<file path="src/rtl/inst_fetch_unit_if.sv">
// Purpose : Bundles the instruction fetch unit's datapath-side handshake and
//           instruction-memory bus into one interface.
// Modports: master - the fetch unit (drives inst_*, mem_req/mem_addr)
//           slave  - the environment (datapath + instruction memory)
// Signals : redirect/redirect_pc  next-PC override from the datapath
//           inst_valid/inst_ready handshake with {inst, inst_pc} payload
//           mem_req/mem_gnt/mem_addr request channel, mem_rvalid/mem_rdata return
`timescale 1ns/1ps
interface inst_fetch_unit_if;
    logic        redirect;
    logic [31:0] redirect_pc;
    logic        inst_ready;
    logic        inst_valid;
    logic [31:0] inst;
    logic [31:0] inst_pc;
    logic        mem_req;
    logic [31:0] mem_addr;
    logic        mem_gnt;
    logic        mem_rvalid;
    logic [31:0] mem_rdata;

    modport master (
        input  redirect, redirect_pc, inst_ready, mem_gnt, mem_rvalid, mem_rdata,
        output inst_valid, inst, inst_pc, mem_req, mem_addr
    );

    modport slave (
        output redirect, redirect_pc, inst_ready, mem_gnt, mem_rvalid, mem_rdata,
        input  inst_valid, inst, inst_pc, mem_req, mem_addr
    );
endinterface

</file>
<file path="src/rtl/inst_fetch_unit.sv">
// Purpose : Instruction fetch front end. Generates sequential fetch PCs, issues
//           word reads to a variable-latency instruction memory, pairs each
//           returned word with its PC and buffers it in order for the datapath.
//           A redirect loads a new fetch PC and discards everything in flight.
// Ports   : clk  - rising-edge clock
//           rst  - asynchronous, active-low reset
//           bus  - inst_fetch_unit_if.master (redirect, instruction handshake,
//                  instruction-memory request/return)
`timescale 1ns/1ps
module inst_fetch_unit #(
    parameter int          DEPTH    = 2,
    parameter logic [31:0] RESET_PC = 32'h0
) (
    input logic               clk,
    input logic               rst,
    inst_fetch_unit_if.master bus
);
    localparam int          CW  = $clog2(DEPTH + 1);
    localparam int          PW  = (DEPTH > 1) ? $clog2(DEPTH) : 1;
    localparam logic [CW:0] CAP = (CW + 1)'(DEPTH);

    // Scalar state
    logic [31:0]   fetch_pc_q, fetch_pc_d;
    logic [CW-1:0] out_q,      out_d;      // granted, not yet returned
    logic [CW-1:0] drop_q,     drop_d;     // returns still to be discarded
    logic [CW-1:0] count_q,    count_d;    // buffered words

    // Tag FIFO (PCs of live requests) and instruction buffer
    logic [PW-1:0] tag_wr_q, tag_rd_q, buf_wr_q, buf_rd_q;
    logic [31:0]   tag_pc_q   [DEPTH];
    logic [31:0]   buf_pc_q   [DEPTH];
    logic [31:0]   buf_data_q [DEPTH];

    logic        redirect;
    logic [31:0] target_pc;
    logic [1:0]  unused_pc_lsbs;
    logic        rsp, drop, push, pop, grant;
    logic [CW:0] used;

    function automatic logic [PW-1:0] ptr_inc(input logic [PW-1:0] p);
        return (p == PW'(DEPTH - 1)) ? '0 : p + 1'b1;
    endfunction

    assign redirect       = bus.redirect;
    assign target_pc      = {bus.redirect_pc[31:2], 2'b00};
    assign unused_pc_lsbs = bus.redirect_pc[1:0];

    // A return with nothing outstanding is spurious and ignored.
    assign rsp  = bus.mem_rvalid && (out_q != '0);
    assign drop = rsp && (drop_q != '0);
    assign push = rsp && (drop_q == '0) && !redirect;
    assign pop  = (count_q != '0) && bus.inst_ready && !redirect;

    // Slots committed to in-flight plus buffered words. A head entry leaving
    // this cycle frees its slot, which keeps a single-cycle memory streaming
    // one instruction per cycle; the buffer can still never overflow.
    assign used        = {1'b0, out_q} + {1'b0, count_q} - {{CW{1'b0}}, pop};
    assign bus.mem_req = rst && !redirect && (used < CAP);
    assign grant       = bus.mem_req && bus.mem_gnt;

    assign bus.mem_addr   = fetch_pc_q;
    assign bus.inst_valid = (count_q != '0);
    assign bus.inst       = buf_data_q[buf_rd_q];
    assign bus.inst_pc    = buf_pc_q[buf_rd_q];

    always_comb begin
        // NOTE: every variable gets a default first so no path leaves it unassigned (no latch).
        fetch_pc_d = grant ? fetch_pc_q + 32'd4 : fetch_pc_q;
        out_d      = out_q + CW'(grant) - CW'(rsp);
        drop_d     = drop_q - CW'(drop);
        count_d    = count_q + CW'(push) - CW'(pop);
        if (redirect) begin
            // No grant can occur here, so every request still in flight after
            // this edge (already-dropped ones included) is discarded: the drop
            // count becomes exactly the post-edge in-flight count.
            fetch_pc_d = target_pc;
            drop_d     = out_q - CW'(rsp);
            count_d    = '0;
        end
    end

    always_ff @(posedge clk or negedge rst) begin
        if (!rst) begin
            fetch_pc_q <= RESET_PC;
            out_q      <= '0;
            drop_q     <= '0;
            count_q    <= '0;
        end else begin
            // NOTE: sequential state uses non-blocking assignments so all registers update together.
            fetch_pc_q <= fetch_pc_d;
            out_q      <= out_d;
            drop_q     <= drop_d;
            count_q    <= count_d;
        end
    end

    always_ff @(posedge clk or negedge rst) begin
        if (!rst) begin
            tag_wr_q <= '0;
            tag_rd_q <= '0;
            buf_wr_q <= '0;
            buf_rd_q <= '0;
            // NOTE: the buffer is only DEPTH entries and drives inst/inst_pc directly,
            // so it is reset to give defined (zero) outputs out of reset.
            for (int i = 0; i < DEPTH; i++) begin
                tag_pc_q[i]   <= '0;
                buf_pc_q[i]   <= '0;
                buf_data_q[i] <= '0;
            end
        end else if (redirect) begin
            tag_wr_q <= '0;
            tag_rd_q <= '0;
            buf_wr_q <= '0;
            buf_rd_q <= '0;
        end else begin
            if (grant) begin
                tag_pc_q[tag_wr_q] <= fetch_pc_q;
                tag_wr_q           <= ptr_inc(tag_wr_q);
            end
            if (push) begin
                buf_pc_q[buf_wr_q]   <= tag_pc_q[tag_rd_q];
                buf_data_q[buf_wr_q] <= bus.mem_rdata;
                buf_wr_q             <= ptr_inc(buf_wr_q);
                tag_rd_q             <= ptr_inc(tag_rd_q);
            end
            if (pop) begin
                buf_rd_q <= ptr_inc(buf_rd_q);
            end
        end
    end
endmodule
</file>
<file path="src/flat_wrapper.sv">
// flat-port wrapper written by rule: the top's interface ports become plain ports
module inst_fetch_unit_flat 
#(
    parameter int          DEPTH    = 2,
    parameter logic [31:0] RESET_PC = 32'h0
)
  (clk, rst, bus_redirect, bus_redirect_pc, bus_inst_ready, bus_mem_gnt, bus_mem_rvalid, bus_mem_rdata, bus_inst_valid, bus_inst, bus_inst_pc, bus_mem_req, bus_mem_addr);
  inst_fetch_unit_if bus_i ();
  input logic clk;
  input logic rst;
  input wire logic [$bits(bus_i.redirect)-1:0] bus_redirect;
  input wire logic [$bits(bus_i.redirect_pc)-1:0] bus_redirect_pc;
  input wire logic [$bits(bus_i.inst_ready)-1:0] bus_inst_ready;
  input wire logic [$bits(bus_i.mem_gnt)-1:0] bus_mem_gnt;
  input wire logic [$bits(bus_i.mem_rvalid)-1:0] bus_mem_rvalid;
  input wire logic [$bits(bus_i.mem_rdata)-1:0] bus_mem_rdata;
  output wire logic [$bits(bus_i.inst_valid)-1:0] bus_inst_valid;
  output wire logic [$bits(bus_i.inst)-1:0] bus_inst;
  output wire logic [$bits(bus_i.inst_pc)-1:0] bus_inst_pc;
  output wire logic [$bits(bus_i.mem_req)-1:0] bus_mem_req;
  output wire logic [$bits(bus_i.mem_addr)-1:0] bus_mem_addr;
  assign bus_i.redirect = bus_redirect;
  assign bus_i.redirect_pc = bus_redirect_pc;
  assign bus_i.inst_ready = bus_inst_ready;
  assign bus_i.mem_gnt = bus_mem_gnt;
  assign bus_i.mem_rvalid = bus_mem_rvalid;
  assign bus_i.mem_rdata = bus_mem_rdata;
  assign bus_inst_valid = bus_i.inst_valid;
  assign bus_inst = bus_i.inst;
  assign bus_inst_pc = bus_i.inst_pc;
  assign bus_mem_req = bus_i.mem_req;
  assign bus_mem_addr = bus_i.mem_addr;
  inst_fetch_unit #(.DEPTH(DEPTH), .RESET_PC(RESET_PC)) u_core (.clk(clk), .rst(rst), .bus(bus_i));
endmodule
</file>
<file path="config.mk">
export PLATFORM = asap7
export DESIGN_NAME = inst_fetch_unit_flat
export DESIGN_NICKNAME = d
export VERILOG_FILES = /design/src/rtl/inst_fetch_unit_if.sv /design/src/rtl/inst_fetch_unit.sv /design/src/flat_wrapper.sv
export SDC_FILE = /design/constraint.sdc
export NUM_CORES = 1
export LEC_CHECK = 0
export BUFFER_PORTS_ARGS = -buffer_cell BUFx2_ASAP7_75t_R
export CAP_MARGIN = 15
export CORE_ASPECT_RATIO = 0.6
export CORE_MARGIN = 2
export CORE_UTILIZATION = 40
export CORNER = WC
export DETAILED_ROUTE_END_ITERATION = 6
export HOLD_SLACK_MARGIN = 8.0
export PLACE_DENSITY = 0.71
export SLEW_MARGIN = 20
export SYNTH_ARGS = -nofsm -noshare
export SYNTH_HDL_FRONTEND = slang
export SYNTH_SLANG_ARGS = --single-unit
</file>
<file path="constraint.sdc">
# times in ps, capacitances in fF
create_clock -name clk -period 1470 [get_ports clk]
set_input_delay 73.5 -clock clk [delete_from_list [all_inputs] [get_ports clk]]
set_output_delay 73.5 -clock clk [all_outputs]
set_load 3 [all_outputs]
</file>
Word level (Yosys, flattened, before mapping)
Cells that the tools add are included.

Register bits: 234. Bits in latches: 0. Memory bits (writable): 0. ROM bits: 0. Bits of input ports: 70. Output and inout bits: 98. Logic and storage cells: 92. Memories kept: 0.

$add $sub $neg: 13. $mul: 0. Divide/modulo/power cells: 0. $lt $le $gt $ge: 7. Equal/unequal tests: 0. Shift-type cells: 0. Mux-type cells: 32. Bitwise operators: 5. Reductions and logical operators: 21.

Operators by type and width (number): $mux 32 (13); $bwmux 64 (3); $demux 32 s1 (2); $add 32x3->32 const B (1); $mux 1 (12); $reduce_bool 2->1 (6); $logic_and 1x1->1 (11); $ge 2x2->1 const B (4); $not 1->2 (4); $sub 2x1->2 (4); $add 1x1->1 const B (4); $add 2x1->2 (2); $lt 2x1->1 const B (2); $mux 2 (2); $reduce_and 2->1 (2); $add 2x2->3 (1); $lt 3x2->1 const B (1); $sub 3x1->3 (1); $logic_not 2->1 (1); $logic_not 1->1 (1); $not 1->1 (1).

Longest topological paths before layout
Gate-level depths: netlist of the first run.

Depth after elaboration: 9. Gate-level depth with buffers: 11. Depth with buffers taken out: 7.

Worst setup path after synthesis of the first run
No wires, ideal clock.

Path kind: register to register. From: register u_core.fetch_pc_q[2] (netlist: u_core.bus.mem_addr[2]). To: register u_core.fetch_pc_q[26] (netlist: u_core.bus.mem_addr[26]). Setup time: 34.0 ps. Arrival: 495.7 ps. Required time: 1436.0 ps. Path slack: 940.3 ps. Cell stages (with the launch flop): 9. Buffers on the path: 2. Period minus slack after synthesis: 529.7 ps. Cell sequence: DFFASRHQNx1 > OR4x1 > OR4x1 > BUFx6f > OR3x1 > BUFx6f > OR4x1 > XNOR2x1 > AO21x2.

Longest elaborated chain between the ends: 3.

RTL lines: start: declaration (RTL line inst_fetch_unit.sv:23) `logic [31:0] fetch_pc_q, fetch_pc_d;`; start signal: assignment (RTL line inst_fetch_unit.sv:90) `fetch_pc_q <= fetch_pc_d;`; $add 32x3->32 (RTL line inst_fetch_unit.sv:68) `fetch_pc_d = grant ? fetch_pc_q + 32'd4 : fetch_pc_q;`; $mux 32 (RTL line inst_fetch_unit.sv:68); $mux 32 (RTL line inst_fetch_unit.sv:72) `if (redirect) begin`.

No other way between the ends. The select of a mux whose other input is x is not followed. A chain may end at the register's enable or synchronous reset.

Final worst setup path of the first run
From: register u_core.buf_rd_q. To: output port bus_inst[24].

Longest elaborated chain between the ends: 4.

RTL lines: start: declaration (RTL line inst_fetch_unit.sv:29) `logic [PW-1:0] tag_wr_q, tag_rd_q, buf_wr_q, buf_rd_q;`; start signal: assignment (RTL line inst_fetch_unit.sv:127) `buf_rd_q <= ptr_inc(buf_rd_q);`; $not 1->2 (not written as such) (RTL line inst_fetch_unit.sv:63) `assign bus.inst = buf_data_q[buf_rd_q];`; $mux 32 (not written as such) (3 in series) (RTL line inst_fetch_unit.sv:63); end: declaration (RTL line flat_wrapper.sv:18) `output wire logic [$bits(bus_i.inst)-1:0] bus_inst;`.

No other way between the ends. The select of a mux whose other input is x is not followed.

==> summary.md, run 1 <==
| Metric | Value |
|---|---|
| CP Max Fanout | slightly above 60 |
| M3 usage | 14.4% |
| #FFs+latches synth | ~220 |
| Worst-path clk slew | roughly 24 ps |
| Final min period | 710 ps |
| Post-synthesis xor/xnor area fraction | less than 1% |
| CTS H-Tree Depth | 1 |
| Mapped cell area | about 170 um^2 |
| Ys Warns | 1 |
| Routed len/inst | ~2.1 um |
| FMAX | ~1400 MHz |
| # DRC | 0 |
| Switching Share | around a third |
| Fraction of layout cells with a size suffix above 1 | between 20% and 30% |
| Die ar. | around 600 um^2 |
| Worst Setup EP | bus_inst[24] |
| Max-slew violation count | 0 |
| Max Cap Violations | 0 |
| IO Count | about 170 |
| Pwr dens | 2790 nW/um^2 |
| Initial drt markers | roughly 240 |
| CP Cell Sequence | BUFx5 > BUFx3 > BUFx12f > NAND2x1 > OA21x2 > BUFx2 |
| Finished Layout Cells | 1731 |
| Placer Congestion | 0.545 |
| Antenna cell count | 0 |
| Row count | 57 |
| Slew margin rel. | ~22% |
| Worst Setup Start Kind | flop |
| Vias/cell | roughly 6.8 |
| Final WL | 3610 um |
| Global-route wire length before repair | about 5600 um |
| Simple-gate share of the synthesized area | a little under a fifth |
| Sink Count | between 200 and 250 |
| P_int | 372 uW |
| Comb pwr share | 38.7% |
| Clock network fraction of design power | between 10% and 20% |
| Reg-to-Reg End | u_core.bus.mem_addr[29]$_DFFE_PN0P_ |
| Most common cell after layout, fill and taps aside | BUFx2 |
| Core area | about 400 um^2 |
| Grt total ovfl | 0 |
| Critical Path RT | approximately 1400 ps |
| Vias in the first global route | around 11000 |
| Flop pwr share | a little over two fifths |
| Total Nets Final | 1653 |
| Critical Path AT | ~640 ps |
| Root Driver | BUFx8 |
| Largest family of logic cells by synthesized area | compound AO/OA/AOI/OAI gates |
| M4 usage | approximately 1.7% |
| Hpwl dp | 2480 um |
| Period utilization | between 40% and 50% |
| Syn-to-layout area delta | 19.8% |
| R2R setup slack | about 860 ps |
| RR Startpoint | u_core.bus.mem_addr[2]$_DFFE_PN0P_ |
| Net Sw Power | roughly 180 uW |
| Peak supply drop | around 1100 uV |
| Syn Inst Count | around 1200 |
| Worst Hold Class | in -> async |
| R2R cell count | 6 |
| TritonCTS buffer count | 14 |
| Die width | ~30 um |
| Kind of critical path | reg -> out |
| Final Skew | ~11 ps |
| DRT Pass-1 Iters | 4 |
| IO Port Bufs | approximately 160 |
| Static Leakage | between 1500 and 2000 nW |
| CTS hold repair buffers | 52 |
| Placed cells | about 1600 |
| Outcome | completed |
| CP max-delay cell | DFFASRHQNx1 |
| Max Buffers Root-to-Sink | 3 |
| Vias | roughly 12000 |
| Largest stage delay, worst path | ~160 ps |
| Worst setup EP type | primary output |
| Post-CTS setup buffer count | 0 |
| Mapped Avg Cell Area | between 0.1 and 0.15 um^2 |
| Initial Util | between 40% and 50% |
| Final ANT Viol Nets | 0 |
| Tot GR Track Use | ~7% |
| Crit path from | u_core.buf_rd_q$_DFFE_PN0P_ |
| Tightest Pin Transition | around 250 ps |
| Sequential area share after synthesis | about half |
| GR Util M2 | approximately 16% |
| Die Ht | a little under 20 um |
| # setup viols final | 0 |
| Compound-Gate Fraction of Synth Area | 21.7% |
| Most frequent cells in the layout | 228 x BUFx2, 224 x DFFASRHQNx1, 224 x TIEHIx1, 163 x AO21x1, 158 x NAND2x1 |
| Worst skew pair latency | around 120 ps |
| Gr busiest metal | M2 |
| CTS tree | built |
| Adder-Cell Fraction of Synth Area | 0% |
| RSZ-0062 raised after global routing | no |
| Setup TNS | 0 ps |
| Hold Violations, Final | 0 |
| Fillers | 2111 |
| Largest net degree at the start of global routing | 78 |
| Distinct cells, synth | 32 |
==> per-layer routing <==
metal  part of all wire [%]  vias up  routed length (um)
M6                        0        0                   0
M5                      4.7        0                 170
M1                        -     4386                   -
M2                       37     6494                1350
M3                       49      685                1770
M7                        0        -                   0
M4                      8.8      146                 317
==> power by group through the flow <==
stage | logic (mW) | registers [mW] | clock network [mW]
floorplan | 0.169 | 0.238 | 0
global placement | 0.212 | 0.242 | 0
detailed placement | 0.214 | 0.243 | 0
CTS | 0.217 | 0.240 | 0.104
global route | 0.229 | 0.243 | 0.108
finish | 0.216 | 0.240 | 0.102
==> registers in the layout (all words and copies together), names as in the netlist <==
| signal | flops |
|---|---|
| u_core.drop_q | 2 |
| u_core.tag_rd_q | 1 |
| u_core.bus.mem_addr | 30 |
| u_core.buf_data_q | 64 |
| u_core.out_q | 2 |
| u_core.buf_pc_q | 60 |
| u_core.buf_rd_q | 1 |
| u_core.buf_wr_q | 1 |
| u_core.tag_wr_q | 1 |
| u_core.tag_pc_q | 60 |
| u_core.count_q | 2 |
==> cells by family after synthesis <==
kind of cell / after synthesis
AOI/OAI and AO/OA: 368
xor gates and xnor gates: 8
buffers and inverters: 224
DFF: 224
other: 2
and+or+nand+nor: 356
==> critical path: cells and delay by family, from the launching register on <==
family,cells,cell delay [ps]
compound gates,1,28
buf+inv,4,285
flops,1,164
simple gates,1,18
==> cells in the mapped netlist, drive strengths merged <==
cell / n / area, um^2
OAI21: 11 / 1.28
AO21: 164 / 14.4
AOI21: 2 / 0.233
AND4: 8 / 0.816
OA222: 1 / 0.175
INV: 135 / 5.90
TIEHI: 1 / 0.0437
TIELO: 1 / 0.0437
OR3: 14 / 1.22
OR5: 1 / 0.117
NOR3: 2 / 0.321
AO32: 20 / 2.33
BUF: 89 / 6.71
OA22: 1 / 0.146
XNOR2: 8 / 1.31
OR2: 7 / 0.612
OA21: 156 / 15.9
DFFASRHQN: 224 / 84.9
OA211: 4 / 0.467
AO31: 1 / 0.233
AND3: 6 / 0.525
AND2: 11 / 0.962
AO221: 5 / 0.729
NAND2: 158 / 13.8
NOR2: 139 / 12.2
OR4: 8 / 0.816
AO22: 3 / 0.394
AND5: 2 / 0.233
==> worst min-delay path by stage <==
stage | start | end | slack [ps] | depth (start not counted)
floorplan | rst | u_core.buf_data_q[0]$_DFFE_PN0P_ | 45 | 0
global placement | rst | u_core.tag_pc_q[40]$_DFFE_PN0P_ | 90 | 1
detailed placement | rst | u_core.tag_pc_q[40]$_DFFE_PN0P_ | 90 | 1
CTS | bus_redirect_pc[17] | u_core.bus.mem_addr[17]$_DFFE_PN0P_ | 8 | 3
global route | bus_mem_rdata[6] | u_core.buf_data_q[38]$_DFFE_PN0P_ | 8 | 3
finish | rst | u_core.tag_pc_q[40]$_DFFE_PN0P_ | 10 | 3
==> area by class of cell <==
class	instances	area, um^2	share of cell area (%)
Tap cell	143	4.17	2.09
Inverter	135	5.90	2.95
Sequential cell	224	84.9	42.5
Timing Repair Buffer	248	20.6	10.3
Clock inverter	2	0.408	0.204
Tie cell	228	9.97	4.99
Multi-Input combinational cell	732	69.2	34.6
Clock buffer	19	4.77	2.38
==> stage by stage <==
step | hold WS (ps) | power (mW) | util, % | cell area [um^2] | worst slack (ps)
CTS | 8.03 | 0.561 | 48.5 | 196 | 691
global route | 7.81 | 0.581 | 49.4 | 200 | 727
detailed placement | 90.4 | 0.457 | 46.3 | 187 | 818
floorplan | 45.3 | 0.407 | - | 177 | 940
global placement | 90.3 | 0.454 | 46.3 | 187 | 820
finish | 10.1 | 0.558 | 49.4 | 200 | 760
No activity file was read; power rests on OpenSTA's default activity.
==> run 2: changes to the inputs <==
ABC_AREA = 1   (was unset)
clock period = 700 ps   (was 1470 ps; I/O delays follow)
==> run 2 against run 1 <==
  * Via count rose by 13%
  * Largest power group is now combinational cells
  * Global-route usage grew 0.15 points
  * Clock power is 120% higher
  * Die area rose by 11%
  * Final area up 16%
  * Register-to-register slack lost 770 ps
  * Final cell count grew 17%
  * Largest cell class is now multi-input gates
  * Synthesized cell count is 11% higher
  * Total power grew to 2.6 times the previous value
  * Synthesized area up 13%
==> summary.md, run 2 <==
| Metric | Value |
|---|---|
| Outcome | completed |
| DRT M2 WL | 1500 um (+11%) |
| Fillers | 2279 (+8.0%) |
| Distinct cells, synth | 32 (unchanged) |
| Hold Violations, Final | 0 (unchanged) |
| Most common cell in the netlist | DFFASRHQNx1 |
| Top reg by flops | u_core.buf_data_q |
| Mapped cell area | 189 um^2 (+13%) |
| CTS tree | built |
| Sequential area share after synthesis | 45.0% (-5.9 points) |
| Most used DFF post-synth | DFFASRHQNx1 |
| Vias | 13216 (+13%) |
| Most common cell after layout, fill and taps aside | BUFx2 |
| Static Leakage | 2160 nW (+20%) |
| Clock network fraction of design power | 15.7% (-2.6 points) |
| Tightest Pin Transition | 254 ps (+5.11 ps) |
| Root Driver | BUFx8 |
| DRT Pass-1 Iters | 4 (unchanged) |
| Crit path from | u_core.count_q[0]$_DFF_PN0_ |
| Final min period | a little over 600 ps |
| Tot GR Track Use | 7.16% (+0.15 points) |
| Critical Path RT | 785 ps (-612 ps) |
| DR WL M4 | 343 um (+8.2%) |
| TritonCTS buffer count | 14 (unchanged) |
| RSZ-0062 raised after global routing | no |
| Routed len/inst | 1.99 um (-4.7%) |
| WL M3 | 1990 um (+13%) |
| Syn-to-layout area delta | 23.1% |
| # setup viols final | 0 (unchanged) |
| Mapped Avg Cell Area | 0.144 um^2 (+1.9%) |
| Reg-to-Reg End | u_core.tag_pc_q[7]$_DFFE_PN0P_ |
| Antenna cell count | 0 (unchanged) |
| Sink Count | 224 (unchanged) |
| Worst Setup Start Kind | flop |
| Comb pwr share | 47.3% (+8.6 points) |
| R2R setup slack | 83 ps (-773 ps) |
| Grt total ovfl | 0 (unchanged) |
| Vias in the first global route | 12210 (+16%) |
| Worst Setup EP | u_core.tag_pc_q[7]$_DFFE_PN0P_ |
| Period utilization | 88.2% |
| FMAX | roughly 1600 MHz |
| P_int | 891 uW (+140%) |
| Vias/cell | 6.53 (-3.5%) |
| Post-synth top cells | 224 x DFFASRHQNx1, 166 x AO21x1, 156 x NOR2x1 |
| Final WL | 4020 um (+11%) |
| Slew margin rel. | 20.7% (-1.6 points) |
| Critical Path AT | 702 ps (+66 ps) |
| Most frequent cells in the layout | 372 x BUFx2, 224 x DFFASRHQNx1, 224 x TIEHIx1, 166 x AO21x1, 156 x NOR2x1 |
| Flop pwr share | 37.0% (-6.0 points) |
| # DRC | 0 (unchanged) |
| Row count | 61 (+7.0%) |
| Top Registers | u_core.buf_data_q x64, u_core.buf_pc_q x60, u_core.tag_pc_q x60 |
| Die ar. | 667 um^2 (+11%) |
| CTS H-Tree Depth | 1 (unchanged) |
| Placer Congestion | 0.528 (-3.2%) |
| Overall Power | 1.44 mW (+160%) |
| IO Count | 168 (unchanged) |
| Net Sw Power | 543 uW (+190%) |
| Synth top area share | 45.0% (-5.9 points) |
| Max Cap Violations | 0 (unchanged) |
| Total Nets Final | 1933 (+17%) |
| R2R cell count | 10 (+4) |
| Fraction of layout cells with a size suffix above 1 | 33.1% (+4.3 points) |
| Max Buffers Root-to-Sink | 3 (unchanged) |
| Final Skew | 12.3 ps (+1.08 ps) |
| Async SR Flop Fraction | 100% (unchanged) |
| Ys Warns | 1 (unchanged) |
| Die width | 32.0 um (+5.5%) |
| #FFs+latches synth | 224 (unchanged) |
| Worst skew pair latency | 120 ps (+3 ps) |
| Peak supply drop | 2100 uV (+90%) |
| Pwr dens | 6190 nW/um^2 (+120%) |
| Top Metal Used | M5 |
| Global-route wire length before repair | 6390 um (+13%) |
| RR Startpoint | u_core.count_q[0]$_DFF_PN0_ |
| Worst setup EP type | flop |
| Initial Util | 40.9% (-0.29 points) |
| Synth area leader | DFFASRHQNx1 |
| Setup TNS | 0 ps (unchanged) |
| Worst-path clk slew | 24 ps (about the same) |
| CP Max Fanout | 36 (-42%) |
| Switching Share | 37.8% (+4.7 points) |
| Syn Inst Count | 1311 (+11%) |
| Kind of critical path | reg -> reg |
| Largest cells by area after synthesis | DFFASRHQNx1 45%, AO21x1 7.7%, NOR2x1 7.2% |
| Max reg flops | 64 (unchanged) |
| Die Ht | 20.8 um (+5.0%) |
| Core area | 461 um^2 (+14%) |
| Largest net degree at the start of global routing | 79 (+1.3%) |
| Max-slew violation count | 0 (unchanged) |
| IO Port Bufs | 161 (unchanged) |
| Initial drt markers | 257 (+8.9%) |
| Hpwl dp | 2740 um (+10%) |
| Worst Hold Class | in -> reg |
| Final ANT Viol Nets | 0 (unchanged) |
==> run 2: cell types whose count changed in the layout (fill, tap and decap cells not counted), moves of 25 or more <==
cell / change
BUFx2: +144
OA21x2: -85
NAND3x1: +65
NAND2x2: +61
OAI21x1: +50
AOI21x1: +33
NAND2x1: -25
==> run 2: cells by family after synthesis <==
logic type	after synthesis	synth area share (%)
compound gates	335	17.6
xor+xnor	19	1.62
buf+inv	230	7.55
flops	224	45.0
other cells	2	0.0464
simple gates	501	28.1
==> run 2: routing by layer <==
layer,GRT usage [%],vias to the layer above
M3,14.9,685
M6,0,0
M4,1.96,153
M5,1.81,0
M7,0,-
M2,16.2,7339
M1,-,5039
==> run 2: area by class of cell <==
cell class | count | area [um^2] | area share (%)
clock buffers | 19 | 4.93 | 2.12
clock inverters | 5 | 0.467 | 0.201
inverters | 142 | 6.44 | 2.78
multi-input cells | 855 | 89.3 | 38.5
flip-flops and latches | 224 | 84.9 | 36.6
well taps | 153 | 4.46 | 1.92
tie cells | 228 | 9.97 | 4.30
repair buffers | 398 | 31.7 | 13.6
==> run 2: power groups by stage <==
stage / sequential [mW] / combinational (mW) / clock (mW)
2_1_floorplan: 0.528 / 0.521 / 0
3_3_place_gp: 0.536 / 0.629 / 0
3_5_place_dp: 0.538 / 0.636 / 0
4_1_cts: 0.533 / 0.676 / 0.229
5_1_grt: 0.539 / 0.717 / 0.238
6_report: 0.532 / 0.680 / 0.225
==> run 2: critical path: stages (launching register included) <==
cell and delay [ps]:
DFFASRHQNx1 131, NAND2x2 54, NAND3x2 27, AOI21x1 31, NOR2x1 26, OAI21x1 45, NOR3x2 42, BUFx6f 61
BUFx6f 75, AO21x1 50, NAND2x1 19
==> run 2: through the flow <==
step / instance area [um^2] / std cells / setup slack [ps] / utilization (%) / hold WS (ps)
after CTS: 229 / 2012 / 88.9 / 49.8 / 10.1
after detailed placement: 210 / 1790 / 92.5 / 45.5 / 50.8
after floorplan: 198 / 1537 / 180 / - / 6.75
after global placement: 210 / 1790 / 103 / 45.5 / 50.3
after global routing: 232 / 2024 / 62.0 / 50.4 / 8.88
final: 232 / 2024 / 82.6 / 50.4 / 9.80
==> run 2: worst min-delay path by stage <==
stage / from / depth (start not counted) / to / slack (ps)
finish: bus_redirect / 4 / u_core.buf_wr_q$_DFFE_PN0P_ / 10
global placement: rst / 1 / u_core.buf_pc_q[25]$_DFFE_PN0P_ / 50
global route: bus_redirect / 4 / u_core.buf_wr_q$_DFFE_PN0P_ / 9
detailed placement: rst / 1 / u_core.buf_data_q[7]$_DFFE_PN0P_ / 51
floorplan: rst / 0 / u_core.buf_data_q[0]$_DFFE_PN0P_ / 7
CTS: bus_redirect / 4 / u_core.buf_wr_q$_DFFE_PN0P_ / 10
==> run 2: repair_timing <==
action                                 4_1_cts  5_1_grt
endpoints found under the hold margin      135       13
hold buffers                               198        2
setup buffers                                0        0
gates resized for setup                      0        0
==> run 3: changes to the inputs <==
BUFFER_PORTS_ARGS = unset   (was -buffer_cell BUFx2_ASAP7_75t_R)
DONT_BUFFER_PORTS = 1   (was unset)
PLACE_DENSITY = 0.68   (was 0.71)
==> run 3 against run 2 <==
  * First-iteration DRC count shrank 5.8%
  * Sequential cell count is the same
  * Final area shrank 2.5%
  * Wire length grew 0.40%
  * Clock skew shrank 1.3 ps
  * Combinational power shrank 7.2%
  * Sequential share of layout area grew 0.94 points
  * Setup slack lost 32 ps
  * Register-to-register slack lost 32 ps
==> summary.md, run 3 (synthesis gave the netlist of run 2 again) <==
| Metric | Value |
|---|---|
| TritonCTS buffer count | 14 (unchanged) |
| Static Leakage | 2100 nW (-3.0%) |
| Vias/cell | 6.65 (+1.8%) |
| Area of the multi-input gates | 89.3 um^2 (unchanged) |
| FMAX | 1540 MHz (-4.9%) |
| WL M3 | 2040 um (+2.4%) |
| Period utilization | 92.7% (+4.5 points) |
| Initial Util | 40.9% (unchanged) |
| Kind of critical path | reg -> reg |
| Grt total ovfl | 0 (unchanged) |
| Root Driver | BUFx8 |
| Core area | 461 um^2 (unchanged) |
| Tot GR Track Use | 7.16% (about the same) |
| Max Cap Violations | 0 (unchanged) |
| CTS tree | built |
| Global-route wire length before repair | 6300 um (-1.5%) |
| Final min period | 649 ps (+31.6 ps) |
| Die width | 32.0 um (unchanged) |
| # DRC | 0 (unchanged) |
| Top Registers | u_core.buf_data_q x64, u_core.buf_pc_q x60, u_core.tag_pc_q x60 |
| Peak supply drop | 2590 uV (+24%) |
| CP Max Fanout | 57 (+58%) |
| Worst setup EP type | flop |
| Largest net degree at the start of global routing | 225 (+180%) |
| Comb pwr share | 45.2% (-2.1 points) |
| CTS H-Tree Depth | 1 (unchanged) |
| Critical Path RT | 782 ps (-2 ps) |
| IO Count | 168 (unchanged) |
| Final WL | 4040 um (+0.40%) |
| Row count | 61 (unchanged) |
| Pwr dens | 6170 nW/um^2 (-0.32%) |
| Vias in the first global route | 11954 (-2.1%) |
| Hold Violations, Final | 0 (unchanged) |
| Total Nets Final | 1852 (-4.2%) |
| Vias | 12914 (-2.3%) |
| CTS hold repair buffers | 284 (+43%) |
| RSZ-0062 raised after global routing | no |
| Reg area | 84.9 um^2 (unchanged) |
| Worst Hold Class | in -> reg |
| Crit path from | u_core.count_q[0]$_DFF_PN0_ |
| Final ANT Viol Nets | 0 (unchanged) |
| Flop pwr share | 38.3% (+1.3 points) |
| Die ar. | 667 um^2 (unchanged) |
| Hpwl dp | 2600 um (-5.0%) |
| Net Sw Power | 533 uW (-1.9%) |
| Worst skew pair latency | 118 ps (-2 ps) |
| Top reg by flops | u_core.buf_data_q |
| DRT Pass-1 Iters | 4 (unchanged) |
| Max reg flops | 64 (unchanged) |
| Overall Power | 1.40 mW (-2.8%) |
| Most common cell after layout, fill and taps aside | BUFx2 |
| Setup TNS | 0 ps (unchanged) |
| Critical Path AT | 731 ps (+29 ps) |
| Worst Hold Launch | bus_redirect_pc[23] |
| Sink Count | 224 (unchanged) |
| Tightest Pin Transition | 239 ps (-15.1 ps) |
| Clock network fraction of design power | 16.5% (+0.8 points) |
| Worst Setup Start Kind | flop |
| Initial drt markers | 242 (-5.8%) |
| Outcome | completed |
| Slew margin rel. | 25.4% (+4.7 points) |
| Fillers | 2253 (-1.1%) |
| Syn-to-layout area delta | 20.0% |
| Fraction of layout cells with a size suffix above 1 | 30.0% (-3.1 points) |
| Placer Congestion | 0.527 (-0.27%) |
| DR WL M4 | 356 um (+3.8%) |
| DRT M2 WL | 1470 um (-1.6%) |
| Antenna cell count | 0 (unchanged) |
| Worst-path clk slew | 24 ps (about the same) |
| Max Buffers Root-to-Sink | 3 (unchanged) |
| Switching Share | 38.2% (+0.34 points) |
| Final Skew | 11.0 ps (-1.26 ps) |
| RR Startpoint | u_core.count_q[0]$_DFF_PN0_ |
| IO Port Bufs | 0 (-100%) |
| Die Ht | 20.8 um (unchanged) |
| P_int | 862 uW (-3.4%) |
| Most frequent cells in the layout | 294 x BUFx2, 224 x DFFASRHQNx1, 224 x TIEHIx1, 166 x AO21x1, 156 x NOR2x1 |
| Hold WS | 12.6 ps (+2.84 ps) |
| # setup viols final | 0 (unchanged) |
| Top Metal Used | M5 |
| Post-CTS setup buffer count | 0 (unchanged) |
| Max-slew violation count | 0 (unchanged) |
| Routed len/inst | 2.08 um (+4.6%) |
-- run 3: cell types whose count changed in the layout (fill, tap and decap cells not counted), moves of 2 or more --
| cell | before | now |
|---|---|---|
| BUFx2 | 372 | 294 |
| BUFx24 | 0 | 2 |
| BUFx3 | 7 | 4 |
| BUFx8 | 4 | 6 |
| BUFx12f | 2 | 0 |
-- run 3: per-layer routing --
layer  up-vias  global-route usage (%)
M7           -                       0
M4         158                    2.25
M6           0                       0
M5           0                    1.60
M3         665                    15.0
M2        7215                    15.9
M1        4876                       -
-- run 3: cell type report --
class | instances | share of cell area [%]
Clock inverter | 3 | 0.135
Clock buffer | 20 | 2.30
Multi-Input combinational cell | 855 | 39.5
Tap cell | 153 | 1.97
Tie cell | 228 | 4.41
Sequential cell | 224 | 37.5
Inverter | 142 | 2.85
Timing Repair Buffer | 317 | 11.4
-- run 3: metrics by stage --
stage / instances / utilization, % / area [um^2] / worst slack (ps)
after global routing: 1942 / 49.1 / 226 / 29.3
after floorplan: 1537 / - / 198 / 180
after CTS: 1931 / 48.6 / 224 / 61.0
final: 1942 / 49.1 / 226 / 51.0
after global placement: 1624 / 42.9 / 198 / 98.4
after detailed placement: 1624 / 42.9 / 198 / 90.3
-- run 3: worst max-delay path: stages (launching register included) --
cell	delay [ps]
DFFASRHQNx1	133
AND2x2	65
OAI21x1	25
AOI21x1	26
NAND2x1	27
AOI21x1	37
NOR3x2	33
BUFx5	107
AOI21x1	35
BUFx2	41
OAI21x1	11
BUFx2	34
-- run 3: path summary, 6_finish.rpt --
| kind | end | slack (ps) | cells after the start |
|---|---|---|---|
| setup / recovery | u_core.bus.mem_addr[7]$_DFFE_PN0P_ | 51 | 11 |
| hold / removal | u_core.bus.mem_addr[23]$_DFFE_PN0P_ | 13 | 6 |
| setup reg to reg | u_core.bus.mem_addr[7]$_DFFE_PN0P_ | 51 | 11 |
| hold reg to reg | u_core.buf_pc_q[36]$_DFFE_PN0P_ | 84 | 1 |
| max in group asynchronous | u_core.tag_pc_q[40]$_DFFE_PN0P_ | 507 | 6 |
| min in group asynchronous | u_core.buf_pc_q[55]$_DFFE_PN0P_ | 13 | 5 |
-- run 3: power by group through the flow --
stage                     sequential [mW]  clock [mW]  combinational (mW)
after CTS                           0.536       0.234               0.631
after global placement              0.539           0               0.560
after floorplan                     0.528           0               0.521
after detailed placement            0.542           0               0.566
final                               0.536       0.230               0.631
after global routing                0.543       0.242               0.667
